[src/rtl/encrypter.sv]
// Frame encrypter: streams one PIXELS-byte frame from the plaintext RAM, XORs it with the key and writes the ciphertext to the same address.
// Optional feature macro: ENCRYPTER_ROLLING_KEY_EN (key rotates left by one after every byte written).
module encrypter #(
  parameter logic [7:0] KEY    = 8'hB3,
  parameter int         PIXELS = 30625,
  parameter int         ADDR_W = 15
) (
  input  logic              clk,
  input  logic              rst_n,
  input  logic              start,
  input  logic [7:0]        plain_data,
  output logic [ADDR_W-1:0] read_addr,
  output logic              read_en,
  output logic [7:0]        cipher_data,
  output logic [ADDR_W-1:0] write_addr,
  output logic              write_en,
  output logic              busy,
  output logic              done
);

  localparam logic [ADDR_W-1:0] LAST = ADDR_W'(PIXELS - 1);

  typedef enum logic [1:0] {IDLE, RUN, DRAIN, DONE} state_t;

  state_t            state_q, state_d;
  logic [ADDR_W-1:0] rd_addr_q, rd_addr_d;
  logic              rd_en_q, rd_en_d;
  logic              busy_q, busy_d;
  logic              done_q, done_d;

  logic              rd_v1_q, rd_v2_q;
  logic [ADDR_W-1:0] addr_p1_q;
  logic [7:0]        cipher_q;
  logic [ADDR_W-1:0] wr_addr_q;
  logic [7:0]        cur_key;

  always_ff @(posedge clk or negedge rst_n) begin
    if (!rst_n) begin
      state_q   <= IDLE;
      rd_addr_q <= '0;
      rd_en_q   <= 1'b0;
      busy_q    <= 1'b0;
      done_q    <= 1'b0;
    end else begin
      state_q   <= state_d;
      rd_addr_q <= rd_addr_d;
      rd_en_q   <= rd_en_d;
      busy_q    <= busy_d;
      done_q    <= done_d;
    end
  end

  always_comb begin
    state_d   = state_q;
    rd_addr_d = rd_addr_q;
    rd_en_d   = rd_en_q;
    busy_d    = busy_q;
    done_d    = 1'b0;
    unique case (state_q)
      IDLE: begin
        rd_addr_d = '0;
        rd_en_d   = 1'b0;
        busy_d    = 1'b0;
        if (start) begin
          state_d = RUN;
          rd_en_d = 1'b1;
          busy_d  = 1'b1;
        end
      end
      RUN: begin
        // The last address stays on the bus for its read cycle; it is never incremented past.
        if (rd_addr_q == LAST) begin
          state_d = DRAIN;
          rd_en_d = 1'b0;
        end else begin
          rd_addr_d = rd_addr_q + ADDR_W'(1);
        end
      end
      DRAIN: begin
        if (rd_v2_q && (wr_addr_q == LAST)) begin
          state_d   = DONE;
          busy_d    = 1'b0;
          done_d    = 1'b1;
          rd_addr_d = '0;
        end
      end
      DONE: begin
        state_d = IDLE;
      end
      default: state_d = IDLE;
    endcase
  end

`ifdef ENCRYPTER_ROLLING_KEY_EN
  logic [7:0] key_q;

  always_ff @(posedge clk or negedge rst_n) begin
    if (!rst_n) begin
      key_q <= '0;
    end else if ((state_q == IDLE) && start) begin
      key_q <= KEY;
    end else if (rd_v1_q) begin
      key_q <= {key_q[6:0], key_q[7]};
    end
  end

  assign cur_key = key_q;
`else
  assign cur_key = KEY;
`endif

  // Stage p1: RAM has sampled the address; stage p2: ciphertext and write strobe registered.
  always_ff @(posedge clk or negedge rst_n) begin
    if (!rst_n) begin
      rd_v1_q   <= 1'b0;
      rd_v2_q   <= 1'b0;
      addr_p1_q <= '0;
      cipher_q  <= '0;
      wr_addr_q <= '0;
    end else begin
      rd_v1_q   <= rd_en_q;
      addr_p1_q <= rd_addr_q;
      rd_v2_q   <= rd_v1_q;
      if (rd_v1_q) begin
        cipher_q  <= plain_data ^ cur_key;
        wr_addr_q <= addr_p1_q;
      end
    end
  end

  assign read_addr   = rd_addr_q;
  assign read_en     = rd_en_q;
  assign cipher_data = cipher_q;
  assign write_addr  = wr_addr_q;
  assign write_en    = rd_v2_q;
  assign busy        = busy_q;
  assign done        = done_q;

endmodule

[config.mk]
export PLATFORM = asap7
export DESIGN_NAME = encrypter
export DESIGN_NICKNAME = d
export VERILOG_FILES = /design/src/rtl/encrypter.sv
export SDC_FILE = /design/constraint.sdc
export NUM_CORES = 1
export LEC_CHECK = 0
export BUFFER_PORTS_ARGS = -buffer_cell BUFx2_ASAP7_75t_R
export CORE_AREA = 1 1 9.2 9.4
export CORNER = WC
export DETAILED_ROUTE_END_ITERATION = 16
export DIE_AREA = 0 0 10.2 10.4
export PLACE_DENSITY = 0.84
export RECOVER_POWER = 100
export SLEW_MARGIN = 10
export SYNTH_ARGS = -nofsm -noshare
export SYNTH_HDL_FRONTEND = slang
export SYNTH_SLANG_ARGS = --single-unit
[constraint.sdc]
# times in ps, capacitances in fF
create_clock -name clk -period 1198 [get_ports clk]
set_clock_uncertainty 10 [all_clocks]
set_input_delay 179.7 -clock clk [delete_from_list [all_inputs] [get_ports clk]]
set_output_delay 179.7 -clock clk [all_outputs]
set_load 1 [all_outputs]
==> results of run 1 <==
worst max-delay path: stages, from the launching register on:
cell	delay [ps]
DFFASRHQNx1	137
OR3x1	69
OR5x1	95
OR4x1	84
OAI21x1	45
AO221x1	64
synthesized netlist by cell type, types with 7 or more instances:
cell type     n
DFFASRHQNx1  60
OR4x1         7
NAND2x1      22
NOR2x1        9
AND2x2        8
INVx1        46
AND4x1        7
AO21x1       11
OA21x2       21
AO221x1       7
AND3x1        9
BUFx2         9
where the power goes:
group          internal, mW  switching (mW)  total (mW)
combinational        0.0165          0.0174      0.0342
sequential           0.0495         0.00559      0.0553
clock                0.0180          0.0156      0.0336
total                0.0840          0.0385       0.123
placed cells by master, fill, tap and decap left out:
| master | synthesis | final |
|---|---|---|
| NOR2x1 | 9 | 9 |
| AO21x1 | 11 | 11 |
| TIEHIx1 | 1 | 60 |
| NAND2x1 | 22 | 22 |
| OR5x1 | 4 | 4 |
| OA21x2 | 21 | 21 |
| OA31x2 | 1 | 1 |
| AO22x1 | 1 | 1 |
| AND4x1 | 7 | 7 |
| XNOR2x2 | 1 | 1 |
| OR3x1 | 5 | 5 |
| BUFx2 | 9 | 66 |
| AOI21x1 | 1 | 1 |
| DFFASRHQNx1 | 60 | 60 |
| NOR3x1 | 2 | 2 |
| OR2x2 | 1 | 1 |
| AO221x1 | 7 | 7 |
| BUFx10 | 0 | 1 |
| AO32x1 | 3 | 3 |
| AND3x1 | 9 | 9 |
| BUFx8 | 0 | 4 |
| INVx1 | 46 | 46 |
| OAI21x1 | 6 | 6 |
| AND5x2 | 1 | 1 |
| AND2x2 | 8 | 8 |
| OR4x1 | 7 | 7 |
| OAI22x1 | 1 | 1 |
| OA211x2 | 3 | 3 |
metal layers:
metal | global-route usage | share of wire
M7 | 0 | 0
M6 | 0 | 0
M5 | 0.03567 | 0.051
M4 | 0.03774 | 0.12
M3 | 0.1691 | 0.50
M2 | 0.2008 | 0.32
cell families after synthesis:
kind of cell,share of synthesized area
compound gates,0.1565
xor+xnor,0.004089
buf+inv,0.07398
flops,0.5799
other cells,0.001115
simple gates,0.1844
state kept, by name (all words and copies together), names as in the netlist:
| signal | flops |
|---|---|
| cipher_data | 8 |
| addr_p1_q | 15 |
| state_q | 2 |
| done | 1 |
| write_en | 1 |
| busy | 1 |
| write_addr | 15 |
| read_addr | 15 |
| read_en | 1 |
| rd_v1_q | 1 |
layout make-up:
type | instances | area (sq um)
flip-flops and latches | 60 | 22.74
fillers | 353 | 17.67
multi-input cells | 131 | 13.53
repair buffers | 56 | 4.082
tie cells | 60 | 2.624
inverters | 46 | 2.012
well taps | 60 | 1.750
clock buffers | 15 | 1.633
worst min-delay path by stage:
stage,depth (start not counted),from,endpoint
after floorplan,1,read_en$_DFFE_PN0P_,rd_v1_q$_DFF_PN0_
after global placement,1,read_en$_DFFE_PN0P_,rd_v1_q$_DFF_PN0_
after detailed placement,1,read_en$_DFFE_PN0P_,rd_v1_q$_DFF_PN0_
after CTS,1,read_en$_DFFE_PN0P_,rd_v1_q$_DFF_PN0_
after global routing,1,read_en$_DFFE_PN0P_,rd_v1_q$_DFF_PN0_
final,1,read_en$_DFFE_PN0P_,rd_v1_q$_DFF_PN0_
==> run_results.csv, run 1 <==
group,metric,value,unit
setup_path,r2r_cells,5,
setup_path,required,1251,ps
route,ant_nets,0,
sta,setup_viol,0,
die,die_height,10.40,um
global_route,grt_usage,0.08918,
synthesis,yosysTopAreaCell,"DFFASRHQNx1",
cells_and_area,insertedDiodeCount,0,
synthesis,syn-cell-area,39.22,sq um
setup_path,r2r-end,"read_addr[1]$_DFFE_PN0P_",
setup_path,cp-start-kind,"flip-flop",
power,irDropWorstVdd,0.5672,mV
cts,clockRootBuffer,"BUFx2",
route,wl_per_cell,1.738,um
route,vias,2803,
setup_path,critPathKind,"reg2reg",
synthesis,ys_top_cells_by_area,"DFFASRHQNx1, OA21x2, INVx1",
route,m2_length,239,um
sta,fmax,1.877,GHz
sta,worst_pin_slew,275.3,ps
cts,h-tree-depth,3,
sta,slew_headroom,0.1395,
die,dieArea,106.1,sq um
cts,post_cts_resized,0,
global_route,grt.overflow.total,0,
run,max_cap_violations,0,
synthesis,synth_warnings,1,
synthesis,yosysSeqAreaShare,0.5799,
sta,holdWs,64.19,ps
cts,path_clk_slew,43,ps
cts,clk_latency,92,ps
setup_path,timing.rr.start,"read_addr[7]$_DFFE_PN0P_",
synthesis,ys_seq_elements,60,
die,placementRows,30,
setup_path,critPathCaptureType,"flip-flop",
cts,holdBufCountCts,0,
power,leakagePower,423.0,nW
power,p_total,123.0,uW
die,die_w,10.20,um
cts,post-cts-setup-buffers,0,
cells_and_area,finalNonFillerCells,428,
synthesis,avgSynthCellArea,0.1575,sq um
cells_and_area,final_nets,375,
cts,cts_buffers,9,
route,detail_route.vias_per_cell,6.549,
synthesis,synth_cell_types,28,
cells_and_area,fin_area,48.38,sq um
placement,dpl-instance-area,46.63,sq um
placement,hpwl,542.8,um
setup_path,r2r_slack,665,ps
setup_path,cp_max_fo,10,
sta,timing.final.crit_period,532.7,ps
route,wl,744,um
sta,setup_ws,665.3,ps
route,dr_wl_m4,92,um
sta,slew_viol_final,0,
placement,preCtsSetupSlack,680.0,ps
route,wl_m3,374,um
placement,dp.cells,411,
die,coreArea,66.05,sq um
sta,tns,0,ps
global_route,grt_pass1_vias,2521,
route,post-route-drc-count,0,
setup_path,cp.arrival,585,ps
synthesis,synth_top_area_share,0.5799,
cells_and_area,syn2layout_area_growth,23.35,%
power,power.density,2543,nW/um^2
cells_and_area,fin_util,0.7325,
cts,cts_tree,"built",
synthesis,yosys_most_used_dff,"DFFASRHQNx1",
placement,port_buffers,52,
synthesis,synthCells,249,
global_route,grt_pass1_wl,1.184,mm
sta,rsz0062_at_grt,"false",
placement,gp_congestion,0.5169,
die,start_util,0.5938,
setup_path,cp-startpoint,"read_addr[7]$_DFFE_PN0P_",
cts,ctsLongestPathBuffers,2,
global_route,grt_max_degree,41,
sta,final_hold_viol_count,0,
run_status,outcome,"finished clean",
cells_and_area,drive_gt1_frac,0.2908,
sta,min_period_over_period,0.4447,
route,drtIter0Drc,98,
cts,clkSinkCount,60,
synthesis,synth_async_sr_flop_share,1.000,
route,drtPass1Iterations,4,
worst_hold_path,hold_path.class,"reg2reg",
setup_path,endpoint,"read_addr[1]$_DFFE_PN0P_",
die,pin_count,53,
No activity file was read; power rests on OpenSTA's default activity.
==> run 2, diff against run 1 <==
CORE_AREA = 1 1 9.5 9.7   (was 1 1 9.2 9.4)
DIE_AREA = 0 0 10.5 10.7   (was 0 0 10.2 10.4)
PLACE_DENSITY = 0.8   (was 0.84)
clock period = 520 ps   (was 1198 ps; I/O delays follow)
==> run 2 against run 1 <==
Compared with the run above:
- setup slack got worse by 630 ps
- register-to-register slack got worse by 630 ps
- combinational power rose by 130%
- sequential share of layout area fell by 1.3 points
- critical path depth did not move
- die area rose by 5.9%
- first-iteration DRC count fell by 19%
- highest routed layer unchanged
- via count rose by 0.86%
- design area rose by 2.9%
- hold slack got worse by 56 ps
==> run_results.csv, run 2 (synthesis results as in run 1) <==
group,metric,value,unit
placement,port_buffers,52,
cells_and_area,final_cell_mix,"BUFx2, DFFASRHQNx1, TIEHIx1",
setup_path,timing.rr.start,"read_addr[12]$_DFFE_PN0P_",
sta,slew_viol_final,0,
cts,cts_buffers,9,
cts,clkSinkCount,60,
run_status,outcome,"finished clean",
sta,tns,0,ps
sta,slew_headroom,0.1511,
route,detail_route.vias_per_cell,6.282,
sta,final_hold_viol_count,0,
global_route,grt_pass1_wl,1.197,mm
placement,dp.cells,422,
sta,setup_viol,0,
setup_path,cp-start-kind,"flip-flop",
cells_and_area,nFillCells,365,
die,start_util,0.5562,
cells_and_area,drive_gt1_frac,0.3273,
sta,rsz0062_at_grt,"false",
sta,timing.final.crit_period,488.3,ps
setup_path,cp.arrival,543,ps
global_route,grt_pass1_vias,2619,
global_route,grt_max_degree,61,
worst_hold_path,hold_path.class,"in2reg",
cells_and_area,final_nets,394,
die,die_height,10.70,um
route,post-route-drc-count,0,
cells_and_area,layout_commonest_cell,"BUFx2",
cts,cts_tree,"built",
cts,ctsLongestPathBuffers,2,
power,leakagePower,446.3,nW
setup_path,cp-startpoint,"read_addr[12]$_DFFE_PN0P_",
die,die_w,10.50,um
route,drtPass1Iterations,3,
route,vias,2827,
cts,clockRootBuffer,"BUFx2",
global_route,grt_usage,0.08420,
setup_path,critPathKind,"reg2reg",
setup_path,critPathCaptureType,"flip-flop",
cells_and_area,fin_area,49.78,sq um
die,pin_count,53,
placement,gp_congestion,0.5309,
route,wl_per_cell,1.687,um
sta,worst_pin_slew,271.6,ps
power,power.density,5658,nW/um^2
cts,clk_latency,94,ps
route,wl,759,um
cells_and_area,syn2layout_area_growth,26.92,%
placement,dpl-instance-area,47.41,sq um
cts,h-tree-depth,3,
die,dieArea,112.4,sq um
power,irDropWorstVdd,1.633,mV
die,coreArea,70.51,sq um
global_route,grt.overflow.total,0,
run,max_cap_violations,0,
sta,fmax,2.048,GHz
worst_hold_path,hp-start,"start",
cells_and_area,insertedDiodeCount,0,
route,ant_nets,0,
placement,hpwl,552.3,um
die,placementRows,31,
cts,path_clk_slew,49,ps
setup_path,cp_max_fo,10,
cells_and_area,finalNonFillerCells,450,
route,drtIter0Drc,79,
setup_path,required,575,ps
sta,min_period_over_period,0.9390,
run 2: cell count changes in the layout (fill, tap and decap cells not counted):
| cell | before | now |
|---|---|---|
| INVx5 | 0 | 2 |
| BUFx2 | 66 | 84 |
| BUFx10 | 1 | 2 |
| INVx3 | 0 | 2 |
| BUFx8 | 4 | 1 |
run 2: critical path, stage by stage (launching register included):
cell and delay [ps]:
DFFASRHQNx1 110, OR3x1 59, OR5x1 93, OR4x1 82, OAI21x1 44, AO221x1 62
run 2: area by class of cell:
cell class                 count  area (sq um)  share of cell area
multi-input combinational    131         13.53              0.2718
inverter                      46         2.012             0.04042
tap                           62         1.808             0.03632
timing repair buffer          75         5.468              0.1098
sequential                    60         22.74              0.4569
clock buffer                  12         1.239             0.02490
tie                           60         2.624             0.05272
clock inverter                 4        0.3499            0.007030
run 2: metal layers:
layer,GRT usage,part of all wire,vias to the layer above,routed length (um)
M7,0,0,-,0
M6,0,0,0,0
M5,0.02983,0.037,0,28
M4,0.02957,0.11,36,83
M3,0.1761,0.53,189,400
M2,0.1766,0.33,1562,247
M1,-,-,1040,-
run 2: stage by stage:
step	hold slack, ps	total power, mW	setup slack (ps)	utilization
floorplan	39.75	0.1813	25.12	-
global placement	64.55	0.2067	50.13	0.6725
detailed placement	66.13	0.2086	41.41	0.6725
CTS	6.670	0.2820	35.57	0.7033
global route	1.143	0.2916	25.74	0.7060
finish	8.440	0.2817	31.70	0.7060
run 2: power by group:
part / internal [mW] / switching [mW]
combinational: 0.0391 / 0.0399
clock: 0.0345 / 0.0406
sequential: 0.114 / 0.0130
total: 0.188 / 0.0935
run 2: worst paths after layout:
kind,end,slack [ps],cells after the start
min in group asynchronous,write_addr[6]$_DFFE_PN0P_,23,3
min reg2reg,rd_v1_q$_DFF_PN0_,65,1
max in group asynchronous,read_addr[4]$_DFFE_PN0P_,295,4
min,read_en$_DFFE_PN0P_,8,2
max,read_addr[1]$_DFFE_PN0P_,32,5
max reg2reg,read_addr[1]$_DFFE_PN0P_,32,5
run 2: timing repair:
item                      in CTS  in global routing
hold buffers                   8                  2
hold endpoints to repair       8                 16
setup buffers                  0                  0
gates resized for setup        0                  0
==> run 3, diff against run 2 <==
BUFFER_PORTS_ARGS = -buffer_cell BUFx3_ASAP7_75t_R   (was -buffer_cell BUFx2_ASAP7_75t_R)
==> run 3 against run 2 <==
Compared with the run above:
- the flow now finishes with violations (max-slew violations)
- cell count shrank 0.44%
- critical path depth stayed put
- first-iteration DRC count rose by 1.3%
- combinational power about the same
- via count up 0.14%
- sequential share of layout area grew 0.17 points
- die area unchanged
- utilization down 0.27 points
- highest routed layer unchanged
- setup slack worse by 2.6 ps
- hold slack gained 9.6 ps
==> run_results.csv, run 3 (synthesis results as in run 1) <==
group,metric,value,unit
die,placementRows,31,
power,p_total,274.2,uW
global_route,grt_pass1_wl,1.203,mm
run_status,outcome,"finished, violations left",
cells_and_area,final_cell_mix,"BUFx2, DFFASRHQNx1, TIEHIx1",
run_status,violations,"max-slew violations",
die,start_util,0.5562,
setup_path,critPathCaptureType,"flip-flop",
sta,final_hold_viol_count,0,
cells_and_area,final_nets,392,
sta,tns,0,ps
power,leakagePower,444.2,nW
die,coreArea,70.51,sq um
die,dieArea,112.4,sq um
cells_and_area,syn2layout_area_growth,26.43,%
die,die_height,10.70,um
global_route,grt_pass1_vias,2602,
route,wl_per_cell,1.658,um
run,max_cap_violations,0,
worst_hold_path,hold_path.class,"in2reg",
setup_path,r2r-end,"read_addr[5]$_DFFE_PN0P_",
cts,clkSinkCount,60,
sta,worst_pin_slew,355.6,ps
setup_path,r2r_cells,5,
power,irDropWorstVdd,1.815,mV
placement,port_buffers,52,
setup_path,cp.arrival,546,ps
power,power.density,5529,nW/um^2
cts,h-tree-depth,3,
route,drtPass1Iterations,4,
cells_and_area,insertedDiodeCount,0,
sta,slew_headroom,-0.1114,
cts,post_cts_resized,0,
sta,min_period_over_period,0.9441,
cells_and_area,layout_commonest_cell,"BUFx2",
sta,timing.final.crit_period,490.9,ps
die,die_w,10.50,um
setup_path,required,575,ps
cts,cts_tree,"built",
route,ant_nets,0,
global_route,grt_max_degree,56,
cells_and_area,drive_gt1_frac,0.3238,
route,post-route-drc-count,0,
placement,hpwl,547.1,um
route,drtIter0Drc,80,
setup_path,timing.rr.start,"read_addr[12]$_DFFE_PN0P_",
route,detail_route.vias_per_cell,6.319,
global_route,grt_usage,0.08579,
setup_path,r2r_slack,29,ps
setup_path,cp_max_fo,10,
setup_path,cp-start-kind,"flip-flop",
cts,clockRootBuffer,"BUFx2",
cts,cts_buffers,9,
die,pin_count,53,
cells_and_area,fin_util,0.7033,
route,wl_m3,377,um
cells_and_area,finalNonFillerCells,448,
route,m2_length,242,um
setup_path,critPathKind,"reg2reg",
route,dr_wl_m4,94,um
cts,ctsLongestPathBuffers,2,
sta,setup_viol,0,
placement,gp_congestion,0.5245,
placement,dp.cells,423,
route,vias,2831,
cts,clk_latency,93,ps
sta,holdWs,18.08,ps
route,wl,743,um
setup_path,endpoint,"read_addr[5]$_DFFE_PN0P_",
cts,path_clk_slew,49,ps
sta,fmax,2.037,GHz
global_route,grt.overflow.total,0,
setup_path,cp-startpoint,"read_addr[12]$_DFFE_PN0P_",
sta,slew_viol_final,56,
sta,rsz0062_at_grt,"false",
## run 3: cell types whose count changed in the layout (fill, tap and decap cells not counted), sizes merged
cell / change
BUF: -1
INV: -1
## run 3: cell type report
class	instances	area, sq um
clock buffer	13	1.181
clock inverter	3	0.2333
fill	395	20.92
inverter	46	2.012
multi-input combinational	131	13.53
sequential	60	22.74
tap	62	1.808
tie	60	2.624
timing repair buffer	73	5.453
## run 3: critical path, stage by stage, from the launching register on
cell and delay [ps]:
DFFASRHQNx1 110, OR3x1 60, OR5x1 93, OR4x1 82, OAI21x1 45, AO221x1 61
## run 3: repair_timing
item | CTS | global route
endpoints found under the setup margin | 0 | 0
hold buffers | 8 | 1
endpoints found under the hold margin | 8 | 2
setup buffers | 0 | 0
## run 3: per-stage QoR
step / instance area (sq um) / worst slack (ps)
after floorplan: 41.80 / 25.12
after global placement: 48.23 / 50.03
after detailed placement: 48.23 / 41.01
after CTS: 50.23 / 32.35
after global routing: 49.59 / 22.68
final: 49.59 / 29.09
## run 3: power by group
part / internal (mW) / switching (mW)
Combinational: 0.0393 / 0.0396
Clock: 0.0298 / 0.0381
Sequential: 0.114 / 0.0128
Total: 0.183 / 0.0904
## run 3: how the worst min path moves through the flow
| stage | startpoint | endpoint | cells past startpoint |
|---|---|---|---|
| 2_1_floorplan | rst_n | addr_p1_q[0]$_DFF_PN0_ | 0 |
| 6_report | plain_data[0] | cipher_data[0]$_DFFE_PN0P_ | 4 |
| 3_5_place_dp | read_en$_DFFE_PN0P_ | rd_v1_q$_DFF_PN0_ | 1 |
| 3_3_place_gp | read_en$_DFFE_PN0P_ | rd_v1_q$_DFF_PN0_ | 1 |
| 4_1_cts | start | read_en$_DFFE_PN0P_ | 2 |
| 5_1_grt | plain_data[5] | cipher_data[5]$_DFFE_PN0P_ | 4 |
## run 3: layer usage
| metal | part of all wire | global-route usage |
|---|---|---|
| M2 | 0.33 | 0.1770 |
| M3 | 0.51 | 0.1775 |
| M4 | 0.13 | 0.03210 |
| M5 | 0.038 | 0.03403 |
| M6 | 0 | 0 |
| M7 | 0 | 0 |
